### src/rtl/data_memory_arbiter_pkg.sv
// -----------------------------------------------------------------------------
// data_memory_arbiter_pkg
//   Shared definitions for the data memory arbiter:
//   - RISC-V funct3 width/sign codes for loads and stores
//   - arbiter FSM state and requester encodings
//   - default MMIO byte address
//   - sign/zero extension helpers used by the load formatter
// -----------------------------------------------------------------------------
package data_memory_arbiter_pkg;

    // Load width/sign codes
    localparam logic [2:0] F3_LB  = 3'b000;
    localparam logic [2:0] F3_LH  = 3'b001;
    localparam logic [2:0] F3_LW  = 3'b010;
    localparam logic [2:0] F3_LBU = 3'b100;
    localparam logic [2:0] F3_LHU = 3'b101;

    // Store width codes
    localparam logic [2:0] F3_SB  = 3'b000;
    localparam logic [2:0] F3_SH  = 3'b001;
    localparam logic [2:0] F3_SW  = 3'b010;

    localparam logic [31:0] MMIO_ADDRESS_DEFAULT = 32'h0000_2000;

    typedef enum logic [1:0] {
        ST_IDLE      = 2'd0,
        ST_READ_WAIT = 2'd1,
        ST_RESPOND   = 2'd2
    } arb_state_e;

    typedef enum logic {
        REQ_CORE   = 1'b0,
        REQ_LOADER = 1'b1
    } requester_e;

    function automatic logic [31:0] extend_byte(input logic [7:0] value, input logic is_signed);
        logic [31:0] result;
        if (is_signed) begin
            result = {{24{value[7]}}, value};
        end else begin
            result = {24'h00_0000, value};
        end
        return result;
    endfunction

    function automatic logic [31:0] extend_half(input logic [15:0] value, input logic is_signed);
        logic [31:0] result;
        if (is_signed) begin
            result = {{16{value[15]}}, value};
        end else begin
            result = {16'h0000, value};
        end
        return result;
    endfunction

endpackage

### src/rtl/data_memory_arbiter_load_store_formatter.sv
// -----------------------------------------------------------------------------
// data_memory_arbiter_load_store_formatter
//   Purely combinational byte-lane steering for the core port.
//   Ports:
//     is_store      in   1   1 = store decode, 0 = load decode
//     funct3        in   3   width/sign code
//     lane          in   2   byte offset inside the word (address[1:0])
//     store_data    in   32  raw store data (rs2)
//     load_word     in   32  raw memory word being loaded
//     write_strobe  out  4   byte-lane write strobes
//     write_data    out  32  lane-replicated store data
//     read_data     out  32  lane-selected, sign/zero extended load data
//     access_error  out  1   illegal funct3 or misaligned access
// -----------------------------------------------------------------------------
module data_memory_arbiter_load_store_formatter
    import data_memory_arbiter_pkg::*;
(
    input  logic        is_store,
    input  logic [2:0]  funct3,
    input  logic [1:0]  lane,
    input  logic [31:0] store_data,
    input  logic [31:0] load_word,
    output logic [3:0]  write_strobe,
    output logic [31:0] write_data,
    output logic [31:0] read_data,
    output logic        access_error
);

    logic [7:0]  lane_byte_s;
    logic [15:0] lane_half_s;

    // Pick the addressed byte and halfword out of the loaded word
    always_comb begin
        case (lane)
            2'd0:    lane_byte_s = load_word[7:0];
            2'd1:    lane_byte_s = load_word[15:8];
            2'd2:    lane_byte_s = load_word[23:16];
            2'd3:    lane_byte_s = load_word[31:24];
            default: lane_byte_s = load_word[7:0];
        endcase
        if (lane[1]) begin
            lane_half_s = load_word[31:16];
        end else begin
            lane_half_s = load_word[15:0];
        end
    end

    // Width decode: strobes and replicated data for stores, extension for loads
    always_comb begin
        write_strobe = 4'b0000;
        write_data   = 32'h0000_0000;
        read_data    = 32'h0000_0000;
        access_error = 1'b0;
        if (is_store) begin
            case (funct3)
                F3_SB: begin
                    write_strobe = 4'b0001 << lane;
                    write_data   = {4{store_data[7:0]}};
                end
                F3_SH: begin
                    if (lane[0]) begin
                        access_error = 1'b1;
                    end else begin
                        write_strobe = 4'b0011 << lane;
                        write_data   = {2{store_data[15:0]}};
                    end
                end
                F3_SW: begin
                    if (lane != 2'b00) begin
                        access_error = 1'b1;
                    end else begin
                        write_strobe = 4'b1111;
                        write_data   = store_data;
                    end
                end
                default: access_error = 1'b1;
            endcase
        end else begin
            case (funct3)
                F3_LB:  read_data = extend_byte(lane_byte_s, 1'b1);
                F3_LBU: read_data = extend_byte(lane_byte_s, 1'b0);
                F3_LH: begin
                    if (lane[0]) begin
                        access_error = 1'b1;
                    end else begin
                        read_data = extend_half(lane_half_s, 1'b1);
                    end
                end
                F3_LHU: begin
                    if (lane[0]) begin
                        access_error = 1'b1;
                    end else begin
                        read_data = extend_half(lane_half_s, 1'b0);
                    end
                end
                F3_LW: begin
                    if (lane != 2'b00) begin
                        access_error = 1'b1;
                    end else begin
                        read_data = load_word;
                    end
                end
                default: access_error = 1'b1;
            endcase
        end
    end

endmodule

### src/rtl/data_memory_arbiter.sv
// -----------------------------------------------------------------------------
// data_memory_arbiter
//   Shares one single-port word-organised data memory between the core
//   load/store stage (stall handshake) and the program loader
//   (request/ready handshake). Round-robin arbitration in IDLE, 3-cycle read
//   path (grant, wait, respond), single-cycle writes, alignment/funct3 error
//   retirement and one MMIO byte register.
//   Ports:
//     clk, reset_n                         clock, async active-low reset
//     core_request_read/_write             core load/store request
//     core_subfunction_3                   funct3 width/sign code
//     core_address, core_write_data        core byte address and store data
//     core_stall                           combinational pipeline hold
//     core_read_data                       formatted load result
//     core_decoding_error                  one-cycle error pulse
//     loader_request/_write/_address/_write_data   loader word access
//     loader_ready, loader_read_data       loader completion and read data
//     mem_address/_read_enable/_write_enable/_write_data/_read_data  memory
//     memory_mapped_io                     MMIO output byte
// -----------------------------------------------------------------------------
module data_memory_arbiter
    import data_memory_arbiter_pkg::*;
#(
    parameter int unsigned ADDRESS_WIDTH = 12,
    parameter logic [31:0] MMIO_ADDRESS  = MMIO_ADDRESS_DEFAULT
) (
    input  logic                     clk,
    input  logic                     reset_n,
    input  logic                     core_request_read,
    input  logic                     core_request_write,
    input  logic [2:0]               core_subfunction_3,
    input  logic [31:0]              core_address,
    input  logic [31:0]              core_write_data,
    output logic                     core_stall,
    output logic [31:0]              core_read_data,
    output logic                     core_decoding_error,
    input  logic                     loader_request,
    input  logic                     loader_write,
    input  logic [31:0]              loader_address,
    input  logic [31:0]              loader_write_data,
    output logic                     loader_ready,
    output logic [31:0]              loader_read_data,
    output logic [ADDRESS_WIDTH-3:0] mem_address,
    output logic                     mem_read_enable,
    output logic [3:0]               mem_write_enable,
    output logic [31:0]              mem_write_data,
    input  logic [31:0]              mem_read_data,
    output logic [7:0]               memory_mapped_io
);

    arb_state_e state_r;
    requester_e owner_r;
    requester_e last_grant_r;
    logic       mmio_read_r;

    logic        core_pending_s;
    logic        core_mmio_s;
    logic        grant_core_s;
    logic        grant_loader_s;
    logic        core_err_grant_s;
    logic        core_rd_grant_s;
    logic        core_wr_grant_s;
    logic [3:0]  fmt_strobe_s;
    logic [31:0] fmt_write_data_s;
    logic [31:0] fmt_read_data_s;
    logic        fmt_error_s;
    logic        unused_loader_bits_s;

    // Loader addresses are word-aligned and truncated; the dropped bits carry no meaning
    assign unused_loader_bits_s = ^{loader_address[31:ADDRESS_WIDTH], loader_address[1:0]};

    // A simultaneous read and write from the core is treated as a read
    assign core_pending_s = core_request_read | core_request_write;
    assign core_mmio_s    = (core_address == MMIO_ADDRESS);

    data_memory_arbiter_load_store_formatter u_formatter (
        .is_store     (~core_request_read),
        .funct3       (core_subfunction_3),
        .lane         (core_address[1:0]),
        .store_data   (core_write_data),
        .load_word    (mem_read_data),
        .write_strobe (fmt_strobe_s),
        .write_data   (fmt_write_data_s),
        .read_data    (fmt_read_data_s),
        .access_error (fmt_error_s)
    );

    // Round-robin grant, only in IDLE and never while reset is asserted
    always_comb begin
        grant_core_s   = 1'b0;
        grant_loader_s = 1'b0;
        if ((state_r == ST_IDLE) && reset_n && core_pending_s &&
            (!loader_request || (last_grant_r == REQ_LOADER))) begin
            grant_core_s = 1'b1;
        end else if ((state_r == ST_IDLE) && reset_n && loader_request) begin
            grant_loader_s = 1'b1;
        end else begin
            grant_core_s   = 1'b0;
            grant_loader_s = 1'b0;
        end
    end

    // An erroneous core request still consumes its grant but never touches memory
    assign core_err_grant_s = grant_core_s & fmt_error_s;
    assign core_rd_grant_s  = grant_core_s & ~fmt_error_s & core_request_read;
    assign core_wr_grant_s  = grant_core_s & ~fmt_error_s & ~core_request_read;

    // The core is released on a write grant, an error retirement or its RESPOND cycle
    assign core_stall = reset_n & core_pending_s &
                        ~(core_wr_grant_s | core_err_grant_s |
                          ((state_r == ST_RESPOND) && (owner_r == REQ_CORE)));

    // Memory strobes exist only in the granted IDLE cycle; MMIO accesses bypass memory
    always_comb begin
        mem_address      = '0;
        mem_read_enable  = 1'b0;
        mem_write_enable = 4'b0000;
        mem_write_data   = 32'h0000_0000;
        if (grant_loader_s) begin
            mem_address = loader_address[ADDRESS_WIDTH-1:2];
            if (loader_write) begin
                mem_write_enable = 4'b1111;
                mem_write_data   = loader_write_data;
            end else begin
                mem_read_enable = 1'b1;
            end
        end else if ((core_rd_grant_s || core_wr_grant_s) && !core_mmio_s) begin
            mem_address = core_address[ADDRESS_WIDTH-1:2];
            if (core_rd_grant_s) begin
                mem_read_enable = 1'b1;
            end else begin
                mem_write_enable = fmt_strobe_s;
                mem_write_data   = fmt_write_data_s;
            end
        end else begin
            mem_address      = '0;
            mem_read_enable  = 1'b0;
            mem_write_enable = 4'b0000;
            mem_write_data   = 32'h0000_0000;
        end
    end

    // Arbiter FSM with its registered outputs
    always_ff @(posedge clk or negedge reset_n) begin
        if (!reset_n) begin
            state_r             <= ST_IDLE;
            owner_r             <= REQ_CORE;
            last_grant_r        <= REQ_LOADER;
            mmio_read_r         <= 1'b0;
            core_read_data      <= 32'h0000_0000;
            core_decoding_error <= 1'b0;
            loader_ready        <= 1'b0;
            loader_read_data    <= 32'h0000_0000;
            memory_mapped_io    <= 8'h00;
        end else begin
            core_decoding_error <= core_err_grant_s;
            loader_ready        <= 1'b0;
            if (grant_core_s) begin
                last_grant_r <= REQ_CORE;
            end else if (grant_loader_s) begin
                last_grant_r <= REQ_LOADER;
            end
            if (core_wr_grant_s && core_mmio_s) begin
                memory_mapped_io <= core_write_data[7:0];
            end
            case (state_r)
                ST_IDLE: begin
                    if (core_rd_grant_s) begin
                        state_r     <= ST_READ_WAIT;
                        owner_r     <= REQ_CORE;
                        mmio_read_r <= core_mmio_s;
                    end else if (grant_loader_s && !loader_write) begin
                        state_r     <= ST_READ_WAIT;
                        owner_r     <= REQ_LOADER;
                        mmio_read_r <= 1'b0;
                    end else if (grant_loader_s) begin
                        loader_ready <= 1'b1;
                    end
                end
                ST_READ_WAIT: begin
                    // Memory data is valid this cycle; core inputs are held by the stall
                    state_r <= ST_RESPOND;
                    if (owner_r == REQ_CORE) begin
                        if (mmio_read_r) begin
                            core_read_data <= {24'h00_0000, memory_mapped_io};
                        end else begin
                            core_read_data <= fmt_read_data_s;
                        end
                    end else begin
                        loader_read_data <= mem_read_data;
                        loader_ready     <= 1'b1;
                    end
                end
                ST_RESPOND: begin
                    state_r <= ST_IDLE;
                end
                default: begin
                    state_r <= ST_IDLE;
                end
            endcase
        end
    end

endmodule

### config.mk
export PLATFORM = asap7
export DESIGN_NAME = data_memory_arbiter
export DESIGN_NICKNAME = d
export VERILOG_FILES = /design/src/rtl/data_memory_arbiter_pkg.sv /design/src/rtl/data_memory_arbiter_load_store_formatter.sv /design/src/rtl/data_memory_arbiter.sv
export SDC_FILE = /design/constraint.sdc
export NUM_CORES = 1
export LEC_CHECK = 0
export BUFFER_PORTS_ARGS = -buffer_cell BUFx2_ASAP7_75t_R
export CAP_MARGIN = 20
export CORE_MARGIN = 1
export CORE_UTILIZATION = 41
export CORNER = TC
export DETAILED_ROUTE_END_ITERATION = 16
export PLACE_DENSITY = 0.71
export SYNTH_ARGS = -nofsm -noshare
export SYNTH_HDL_FRONTEND = slang
export SYNTH_SLANG_ARGS = --single-unit
### constraint.sdc
# times in ps, capacitances in fF
create_clock -name clk -period 1100 [get_ports clk]
set_clock_uncertainty 10 [all_clocks]
set_input_delay 220 -clock clk [delete_from_list [all_inputs] [get_ports clk]]
set_output_delay 220 -clock clk [all_outputs]
set_load 1 [all_outputs]
==> results of run 1 <==
registers in the layout (all words and copies together) (netlist names):
| register | cells |
|---|---|
| core_read_data | 32 |
| loader_read_data | 32 |
| memory_mapped_io | 8 |
| state_r | 2 |
| core_decoding_error | 1 |
| last_grant_r | 1 |
| loader_ready | 1 |
| mmio_read_r | 1 |
| owner_r | 1 |
layout by cell type, fill, tap and decap left out:
cell	synthesis	routed
BUFx10	0	2
INVx1	91	91
BUFx4	0	9
AO221x1	1	1
XNOR2x2	1	1
BUFx8	0	1
BUFx2	38	268
AND4x1	2	2
OR2x2	6	6
AND2x4	1	1
AOI21x1	3	3
AND2x2	11	11
TIEHIx1	1	79
NOR2x1	48	48
AO21x1	80	80
OA33x2	1	1
AOI22x1	2	2
INVx3	0	1
DFFASRHQNx1	79	79
NOR2x2	1	1
BUFx3	1	2
OA211x2	1	1
AO32x1	60	60
OAI21x1	10	10
OA21x2	6	6
AO222x2	15	15
INVx4	0	1
OR5x1	4	4
AND3x1	11	11
NAND2x1	4	4
AO22x1	40	40
OR4x1	6	6
OR3x1	12	12
AOI211x1	2	2
where the power goes:
| group | internal, mW | switching, mW |
|---|---|---|
| clock network | 0.0261 | 0.0285 |
| logic | 0.0621 | 0.0521 |
| registers | 0.103 | 0.0175 |
| total | 0.191 | 0.0981 |
final timing paths:
check | startpoint | slack, ps | endpoint | depth (start not counted)
max | core_subfunction_3[0] | 286 | mem_write_data[9] | 7
min | core_read_data[7] | 48 | core_read_data[7] | 1
max reg2reg | state_r[0] | 720 | core_read_data[31] | 5
min reg2reg | core_read_data[7] | 48 | core_read_data[7] | 1
max in group asynchronous | reset_n | 786 | memory_mapped_io[0] | 2
min in group asynchronous | reset_n | 157 | loader_read_data[20] | 1
stage by stage:
stage / setup WS, ps / instances / power (mW) / hold slack [ps] / utilization, %
2_1_floorplan: 407.2 / 620 / 0.1888 / 45.20 / -
3_3_place_gp: 293.4 / 943 / 0.2354 / 47.63 / 55.25
5_1_grt: 277.3 / 957 / 0.3008 / 48.80 / 56.22
6_report: 285.9 / 957 / 0.2890 / 48.14 / 56.22
4_1_cts: 287.1 / 957 / 0.2903 / 47.69 / 56.22
3_5_place_dp: 286.9 / 943 / 0.2369 / 48.38 / 55.25
cells by family (layout without fill, tap and decap cells):
family,Yosys count,after routing,synth area share (%)
compound gates,221,221,34.67
other cells,1,79,0.06054
xor+xnor,1,1,0.2220
buf+inv,134,375,10.27
simple gates,106,106,13.32
flops,79,79,41.45
worst reg2reg max path: stages (launching register included):
cell and delay [ps]:
DFFASRHQNx1 77, INVx1 24, AND3x1 64, OA21x2 36, AND3x1 95, AO22x1 57
layer usage:
metal / up-vias / global-route usage (%) / share of wire (%)
M6: 0 / 0 / 0
M4: 98 / 6.613 / 17
M5: 0 / 3.307 / 3.9
M7: - / 0 / 0
M1: 2532 / - / -
M3: 670 / 23.81 / 48
M2: 3654 / 23.71 / 32
final cells by class:
type / instances / area [sq um]
well taps: 96 / 2.799
fillers: 931 / 75.07
clock buffers: 12 / 1.502
multi-input cells: 328 / 34.83
inverters: 91 / 3.980
repair buffers: 270 / 19.71
flip-flops and latches: 79 / 29.95
tie cells: 79 / 3.455
clock inverters: 2 / 0.1604
==> key figures, run 1 <==
Yosys
  • Yosys warns: 1
  • Leading area contributor after synthesis: DFFASRHQNx1
  • Synthesized flop and latch total: 79
  • Top post-synthesis cells by count: INVx1, AO21x1, DFFASRHQNx1
  • Share of the synthesized area in the top cell type: 41.45%
  • Register area share after synthesis: 41.45%
  • Average size of a mapped cell: 0.1333 sq um
  • Top FF cell, synth: DFFASRHQNx1
  • Most frequent cell after synthesis: INVx1
  • FFs w/ async S/R, synth: 100.0%
  • Cell Area, Synth: 72.24 sq um
  • Yosys cell types: 30
  • Mapped Cells: 542
  • Area contributors post-synth: DFFASRHQNx1, AO21x1, AO32x1

Detailed routing
  • Initial DRT Pass Iterations: 4
  • Post-route ant nets: 0
  • DR iter-0 viols: 174
  • Detailed-route via count: 6954
  • Routed length on M2: 719 um
  • Vias/cell: 7.266
  • Post-route DRC violation count: 0
  • Final wirelength: 2272 um
  • M3 routed WL: 1086 um
  • WL/cell: 2.374 um
  • DR WL M4: 376 um

Pwr
  • Leakage: 72.07 nW
  • Worst vdd ir: 954.5 uV
  • P per Cell Area: 2998 mW/mm^2

Die
  • Chip width: 15.27 um
  • IO Pins: 291
  • DIE HEIGHT: 15.27 um
  • # rows: 48
  • Die area: 233.3 sq um
  • Starting Density: 42.13%
  • Core ar.: 171.5 sq um

CTS
  • Post-cts sizing count: 0
  • CTS tree: done
  • Clock buffer depth: 2
  • Hold Buf Count CTS: 0
  • Worst-Skew Late Latency: 63 ps
  • TritonCTS Sinks: 79
  • Setup bufs post-CTS: 0
  • Max H-tree Level: 3
  • Worst-path clk slew: 24 ps
  • TritonCTS Buffers: 9
  • Root Buffer: BUFx4

Critical path
  • Slowest Stage Delay on Critical Path: 128 ps
  • Buffers & Inverters on Critical Path: 2
  • Critical Path AT: 584 ps
  • Crit-path cells: BUFx2 -> NOR2x1 -> AND3x1 -> OR2x2 -> AO32x1 -> AO32x1 -> BUFx2
  • WS Path Type: input port to output port
  • CP Max Fanout: 34
  • Master of the slowest instance on the critical path: AND3x1
  • Worst EP required: 870 ps
  • CP Launch Type: input port
  • Largest delay share family, worst path: simple AND/OR/NAND/NOR gates
  • Crit end category: output port

Placement
  • DP Area: 94.73 sq um
  • Detailed placement HPWL: 1820 um
  • # port buffers: 268
  • Routability congestion estimate: 0.6261

Global routing
  • GRT Resource Usage Total: 11.72%
  • First-pass GRT wire length: 3466 um
  • Overflow after GRT: 0
  • Vias in the first global route: 6737
  • Largest net degree at the start of global routing: 66

Timing
  • Worst slew pin tran: 228.6 ps
  • Final worst-path cycle share: 74.01%
  • Final TNS setup: 0 ps
  • Tmin final: 814.1 ps
  • Maximum clock frequency: 1.228 GHz
  • Slew HR: 28.56%
  • Max-slew violations: 0
  • # setup viols final: 0
  • RSZ-0062 raised after global routing: false
  • Fin. Hold Viols: 0

Layout
  • Share of layout cells above drive strength 1: 37.98%
  • Fin area: 96.39 sq um
  • Area grow syn2layout: 33.42%
  • Nets@finish: 1027
  • N_diodes: 0

Run
  • Max-cap violations: 0

Run status
  • Status: completed

Min path
  • HP Class: flop to flop
No activity file was read; power rests on OpenSTA's default activity.
==> inputs of run 2 (changes only) <==
ABC_AREA = 1   (was unset)
clock period = 680 ps   (was 1100 ps; I/O delays follow)
==> run 2 against run 1 <==
First-iteration DRC count grew 8.6%; sequential cell count is the same; critical endpoint is now mem_write_enable[2]; wire length grew 2.9%; critical path type unchanged; cell area grew 19%; sequential share of layout area shrank 5.0 points; total power grew 82%; hold slack lost 2.7 ps; critical path depth grew 1; global-route usage shrank 1.8 points; utilization shrank 2.9 points; count of clock-buffer cells in the layout shrank 2.
==> key figures, run 2 <==
Critical path
  • Worst r2r src: owner_r (was state_r[0])
  • Buffers & Inverters on Critical Path: 3 (was 2)
  • Worst EP required: 534 ps (was 870 ps)
  • Crit end category: output port (unchanged)
  • CP Launch Type: input port (unchanged)
  • FF-to-FF setup slack: 213 ps (was 720 ps)
  • Largest delay share family, worst path: simple AND/OR/NAND/NOR gates (unchanged)
  • Reg2Reg Depth: 5 (unchanged)
  • Crit-path cells: BUFx2 -> OAI21x1 -> AOI21x1 -> NOR2x1 -> AND2x2 -> INVx1 -> OAI21x1 -> BUFx2 (was BUFx2 -> NOR2x1 -> AND3x1 -> OR2x2 -> AO32x1 -> AO32x1 -> BUFx2)
  • Critical Path AT: 480 ps (was 584 ps)
  • Reg2reg end: core_read_data[19] (was core_read_data[31])
  • Critical path depth: 8 (was 7)
  • End of the critical path: mem_write_enable[2] (was mem_write_data[9])
  • WS Path Type: input port to output port (unchanged)
  • Slowest Stage Delay on Critical Path: 92 ps (was 128 ps)
  • Crit. Startpoint: reset_n (was core_subfunction_3[0])
  • CP Max Fanout: 33 (was 34)
  • Master of the slowest instance on the critical path: AND2x2 (was AND3x1)

Yosys
  • Average size of a mapped cell: 0.1240 sq um (was 0.1333 sq um)
  • Leading area contributor after synthesis: DFFASRHQNx1 (unchanged)
  • Share of the synthesized area in the top cell type: 33.31% (was 41.45%)
  • Synthesized flop and latch total: 79 (unchanged)
  • Area contributors post-synth: DFFASRHQNx1, OAI21x1, NAND2x1 (was DFFASRHQNx1, AO21x1, AO32x1)
  • Yosys cell types: 27 (was 30)
  • Top FF cell, synth: DFFASRHQNx1 (unchanged)
  • FFs w/ async S/R, synth: 100.0% (unchanged)
  • Register area share after synthesis: 33.31% (was 41.45%)
  • Top post-synthesis cells by count: NAND2x1, OAI21x1, INVx1 (was INVx1, AO21x1, DFFASRHQNx1)
  • Yosys warns: 1 (unchanged)
  • Mapped Cells: 725 (was 542)
  • Cell Area, Synth: 89.92 sq um (was 72.24 sq um)
  • Most frequent cell after synthesis: NAND2x1 (was INVx1)

Layout
  • Filler Cell Count: 1232 (was 931)
  • Share of layout cells above drive strength 1: 35.36% (was 37.98%)
  • Most frequent cells in the layout: BUFx2, NAND2x1, OAI21x1 (was BUFx2, INVx1, AO21x1)
  • Nets@finish: 1219 (was 1027)
  • N_diodes: 0 (unchanged)
  • Top flop regs: core_read_data: 32 flops, loader_read_data: 32 flops, memory_mapped_io: 8 flops (unchanged)
  • Non-filler cells, final: 1163 (was 957)
  • Area grow syn2layout: 27.55% (was 33.42%)
  • Commonest non-fill, non-tap cell in the layout: BUFx2 (unchanged)

Global routing
  • Largest net degree at the start of global routing: 79 (was 66)
  • GRT Resource Usage Total: 9.913% (was 11.72%)
  • Vias in the first global route: 6791 (was 6737)
  • Overflow after GRT: 0 (unchanged)
  • First-pass GRT wire length: 3577 um (was 3466 um)

CTS
  • Max H-tree Level: 3 (unchanged)
  • TritonCTS Buffers: 9 (unchanged)
  • Setup bufs post-CTS: 0 (unchanged)
  • TritonCTS Sinks: 79 (unchanged)
  • Clock buffer depth: 2 (unchanged)
  • Root Buffer: BUFx4 (unchanged)
  • Worst-path clk slew: 28 ps (was 24 ps)
  • Post-cts sizing count: 0 (unchanged)
  • Hold Buf Count CTS: 0 (unchanged)
  • CTS tree: done (unchanged)
  • Worst-Skew Late Latency: 65 ps (was 63 ps)

Timing
  • RSZ-0062 raised after global routing: false (unchanged)
  • Slew HR: 29.55% (was 28.56%)
  • Maximum clock frequency: 1.596 GHz
  • Worst slew pin tran: 225.4 ps (was 228.6 ps)
  • Tmin final: 626.5 ps
  • Fin. Hold Viols: 0 (unchanged)
  • Final TNS setup: 0 ps (unchanged)
  • Max-slew violations: 0 (unchanged)
  • # setup viols final: 0 (unchanged)
  • Final worst-path cycle share: 92.13%

Min path
  • HP Class: flop to flop (unchanged)
  • Worst Hold Depth: 1 (unchanged)

Die
  • # rows: 54 (was 48)
  • DIE HEIGHT: 16.81 um (was 15.27 um)
  • Starting Density: 41.83% (was 42.13%)
  • IO Pins: 291 (unchanged)
  • Core ar.: 214.9 sq um (was 171.5 sq um)
  • Chip width: 16.81 um (was 15.27 um)
  • Die area: 282.5 sq um (was 233.3 sq um)

Placement
  • Routability congestion estimate: 0.5965 (was 0.6261)
  • # port buffers: 268 (unchanged)
  • # placed instances: 1147 (was 943)
  • Detailed placement HPWL: 1904 um (was 1820 um)

Pwr
  • Worst vdd ir: 1674 uV (was 954.5 uV)
  • P per Cell Area: 4582 mW/mm^2 (was 2998 mW/mm^2)
  • Leakage: 88.01 nW (was 72.07 nW)

Detailed routing
  • DR iter-0 viols: 189 (was 174)
  • Initial DRT Pass Iterations: 4 (unchanged)
  • Detailed-route via count: 7319 (was 6954)
  • Post-route DRC violation count: 0 (unchanged)
  • Final wirelength: 2339 um (was 2272 um)
  • WL/cell: 2.011 um (was 2.374 um)
  • Post-route ant nets: 0 (unchanged)
  • Vias/cell: 6.293 (was 7.266)

Run status
  • Status: completed (unchanged)

Run
  • Max-cap violations: 0 (unchanged)
## run 2: cell types whose count changed in the layout (fill, tap and decap cells not counted), moves of 10 or more
cell	change
AO222x2	-15
NAND2x1	+104
NAND3x1	+15
AO21x1	-19
AOI21x1	+41
NOR2x1	+12
AO22x1	-10
AO32x1	-60
OAI21x1	+89
OR3x1	-10
AND2x2	+43
## run 2: kinds of logic after synthesis
family / synth area share (%)
simple gates: 26.90
other cells: 0.04865
buf+inv: 9.194
flops: 33.31
compound gates: 30.55
## run 2: worst min-delay path by stage
stage | slack (ps) | end | startpoint
after detailed placement | 47 | core_read_data[11] | core_read_data[11]
after floorplan | 45 | core_read_data[10] | core_read_data[10]
after global placement | 47 | core_read_data[9] | core_read_data[9]
after CTS | 46 | core_read_data[11] | core_read_data[11]
final | 45 | core_read_data[11] | core_read_data[11]
after global routing | 47 | core_read_data[9] | core_read_data[9]
## run 2: area by class of cell
class                           instances  area [sq um]  area share [%]
Clock buffer                           10        0.9914          0.8645
Clock inverter                          6        0.5540          0.4831
Inverter                              100         4.432           3.865
Multi-Input combinational cell        504         51.66           45.04
Sequential cell                        79         29.95           26.11
Tap cell                              108         3.149           2.746
Tie cell                               79         3.455           3.013
Timing Repair Buffer                  277         20.50           17.87
## run 2: report_power, final
| part | internal, mW | switching [mW] |
|---|---|---|
| sequential | 0.181 | 0.0357 |
| combinational | 0.118 | 0.107 |
| clock | 0.0301 | 0.0533 |
## run 2: routing by layer
layer / track usage (%) / up-vias / routed length (um)
M5: 2.506 / 2 / 93
M7: 0 / - / 0
M6: 0 / 0 / 0
M4: 6.216 / 109 / 353
M1: - / 2912 / -
M2: 22.32 / 3818 / 867
M3: 17.95 / 478 / 1024
## run 2: through the flow
stage	instance area (sq um)	setup WS [ps]	hold WS, ps	power [mW]	util [%]
after detailed placement	113.1	50.91	47.02	0.4480	52.64
final	114.7	53.54	45.48	0.5254	53.36
after global routing	114.7	32.41	47.34	0.5476	53.36
after floorplan	93.33	198.7	44.77	0.3565	-
after CTS	114.7	48.80	45.89	0.5295	53.36
after global placement	113.1	53.95	46.74	0.4459	52.64
==> inputs of run 3 (changes only) <==
ABC_AREA = 0   (was 1)
PLACE_DENSITY = 0.74   (was 0.71)
==> run 3 against run 2 <==
Sequential cell count stayed put; critical endpoint is now mem_write_data[9]; global-route usage is 2.3 points higher; sequential power is 11% lower.
==> key figures, run 3 (synthesis gave the netlist of run 1 again) <==
Detailed routing
  • Initial DRT Pass Iterations: 4 (unchanged)
  • Detailed-route via count: 7066 (was 7319)
  • Final wirelength: 2388 um (was 2339 um)
  • WL/cell: 2.482 um (was 2.011 um)
  • DR WL M4: 443 um (was 353 um)
  • M3 routed WL: 1092 um (was 1024 um)
  • Post-route ant nets: 0 (unchanged)
  • Routed length on M2: 721 um (was 867 um)
  • Vias/cell: 7.345 (was 6.293)
  • Post-route DRC violation count: 0 (unchanged)
  • DR iter-0 viols: 225 (was 189)

CTS
  • Clock buffer depth: 2 (unchanged)
  • TritonCTS Sinks: 79 (unchanged)
  • Max H-tree Level: 3 (unchanged)
  • Setup bufs post-CTS: 0 (unchanged)
  • Root Buffer: BUFx4 (unchanged)
  • Hold Buf Count CTS: 0 (unchanged)
  • Worst-path clk slew: 29 ps (was 28 ps)
  • Worst-Skew Late Latency: 66 ps (was 65 ps)
  • Post-cts sizing count: 0 (unchanged)
  • CTS tree: done (unchanged)
  • TritonCTS Buffers: 9 (unchanged)

Critical path
  • Crit end category: output port (unchanged)
  • Critical Path AT: 437 ps (was 480 ps)
  • Crit-path cells: BUFx2 -> NOR2x1 -> AND3x1 -> OR2x2 -> AO32x1 -> AO32x1 -> BUFx2 (was BUFx2 -> OAI21x1 -> AOI21x1 -> NOR2x1 -> AND2x2 -> INVx1 -> OAI21x1 -> BUFx2)
  • Master of the slowest instance on the critical path: AND3x1 (was AND2x2)
  • CP Max Fanout: 18 (was 33)
  • Buffers & Inverters on Critical Path: 2 (was 3)
  • FF-to-FF setup slack: 308 ps (was 213 ps)
  • Slowest Stage Delay on Critical Path: 79 ps (was 92 ps)
  • CP Launch Type: input port (unchanged)
  • WS Path Type: input port to output port (unchanged)
  • Worst EP required: 534 ps (about the same)
  • Largest delay share family, worst path: simple AND/OR/NAND/NOR gates (unchanged)

Global routing
  • Largest net degree at the start of global routing: 76 (was 79)
  • First-pass GRT wire length: 3519 um (was 3577 um)
  • Overflow after GRT: 0 (unchanged)
  • Vias in the first global route: 6545 (was 6791)
  • GRT Resource Usage Total: 12.24% (was 9.913%)

Pwr
  • Total Power: 0.4696 mW (was 0.5254 mW)
  • Worst vdd ir: 1550 uV (was 1674 uV)
  • P per Cell Area: 4837 mW/mm^2 (was 4582 mW/mm^2)
  • Leakage: 72.60 nW (was 88.01 nW)

Timing
  • Maximum clock frequency: 1.714 GHz (was 1.596 GHz)
  • Slew HR: 14.85% (was 29.55%)
  • RSZ-0062 raised after global routing: false (unchanged)
  • Final TNS setup: 0 ps (unchanged)
  • Hold slack: 49.19 ps (was 45.48 ps)
  • # setup viols final: 0 (unchanged)
  • Max-slew violations: 0 (unchanged)
  • Final worst-path cycle share: 85.79% (was 92.13%)
  • Fin. Hold Viols: 0 (unchanged)
  • Tmin final: 583.3 ps (was 626.5 ps)
  • Worst slew pin tran: 272.5 ps (was 225.4 ps)

Die
  • DIE HEIGHT: 15.27 um (was 16.81 um)
  • Starting Density: 42.13% (was 41.83%)
  • IO Pins: 291 (unchanged)
  • Die area: 233.3 sq um (was 282.5 sq um)
  • Core ar.: 171.5 sq um (was 214.9 sq um)
  • # rows: 48 (was 54)
  • Chip width: 15.27 um (was 16.81 um)

Layout
  • Most frequent cells in the layout: BUFx2, INVx1, AO21x1 (was BUFx2, NAND2x1, OAI21x1)
  • N_diodes: 0 (unchanged)
  • Top flop regs: core_read_data: 32 flops, loader_read_data: 32 flops, memory_mapped_io: 8 flops (unchanged)
  • Multi-input gate area: 34.83 sq um (was 51.66 sq um)
  • Non-filler cells, final: 962 (was 1163)
  • Area grow syn2layout: 34.39% (was 27.55%)
  • Sequential cell area: 29.95 sq um (unchanged)
  • Final Util: 56.62% (was 53.36%)
  • Share of layout cells above drive strength 1: 38.34% (was 35.36%)
  • Nets@finish: 1030 (was 1219)
  • Filler Cell Count: 969 (was 1232)
  • Commonest non-fill, non-tap cell in the layout: BUFx2 (unchanged)

Min path
  • HP Class: input port to async pin (was flop to flop)

Placement
  • Detailed placement HPWL: 1906 um (was 1904 um)
  • # port buffers: 268 (unchanged)
  • # placed instances: 946 (was 1147)
  • Routability congestion estimate: 0.6179 (was 0.5965)

Run status
  • Status: completed (unchanged)

Run
  • Max-cap violations: 0 (unchanged)
## run 3: cell types whose count changed in the layout (fill, tap and decap cells not counted), sizes merged, moves of 6 or more
cell / change
INV: -10
AND2: -42
NOR2: -15
OR4: +6
AO32: +60
NAND2: -107
OR3: +10
AO21: +19
AO22: +10
NAND3: -16
AO222: +15
OAI21: -89
AOI21: -41
## run 3: where the power goes
| part | switching [mW] | total [mW] | internal, mW |
|---|---|---|---|
| Combinational | 0.0861 | 0.187 | 0.101 |
| Clock | 0.0584 | 0.0894 | 0.0309 |
| Sequential | 0.0277 | 0.193 | 0.166 |
| Total | 0.172 | 0.470 | 0.297 |
## run 3: final timing paths
| path | start | to | cells after the start |
|---|---|---|---|
| worst min-delay path | reset_n | owner_r | 1 |
| worst max register to register | state_r[0] | core_read_data[18] | 5 |
| max in group asynchronous | reset_n | loader_read_data[29] | 2 |
| worst min register to register | core_read_data[7] | core_read_data[7] | 1 |
| min in group clk | core_read_data[7] | core_read_data[7] | 1 |
| worst max-delay path | core_subfunction_3[0] | mem_write_data[9] | 7 |
## run 3: layout make-up
cell class,count,share of cell area [%]
multi-input cells,328,35.88
repair buffers,273,20.57
well taps,96,2.883
flip-flops and latches,79,30.85
inverters,91,4.100
clock inverters,7,1.216
tie cells,79,3.559
clock buffers,9,0.9461
## run 3: per-stage QoR
stage	worst slack [ps]	instance area, sq um
2_1_floorplan	155.2	75.66
3_3_place_gp	103.4	94.99
3_5_place_dp	103.6	94.99
4_1_cts	103.6	97.09
5_1_grt	90.18	97.09
6_report	96.66	97.09
## run 3: worst register-to-register path, stage by stage, from the launching register on
cell	delay [ps]
DFFASRHQNx1	78
INVx1	23
AND3x1	63
OA21x2	35
AND3x1	97
AO22x1	50
## run 3: metal layers
metal	track usage, %	share of wire [%]
M2	25.22	30
M3	23.83	46
M4	6.991	19
M5	4.039	5.4
M6	0.08292	0.084
M7	0.2222	0
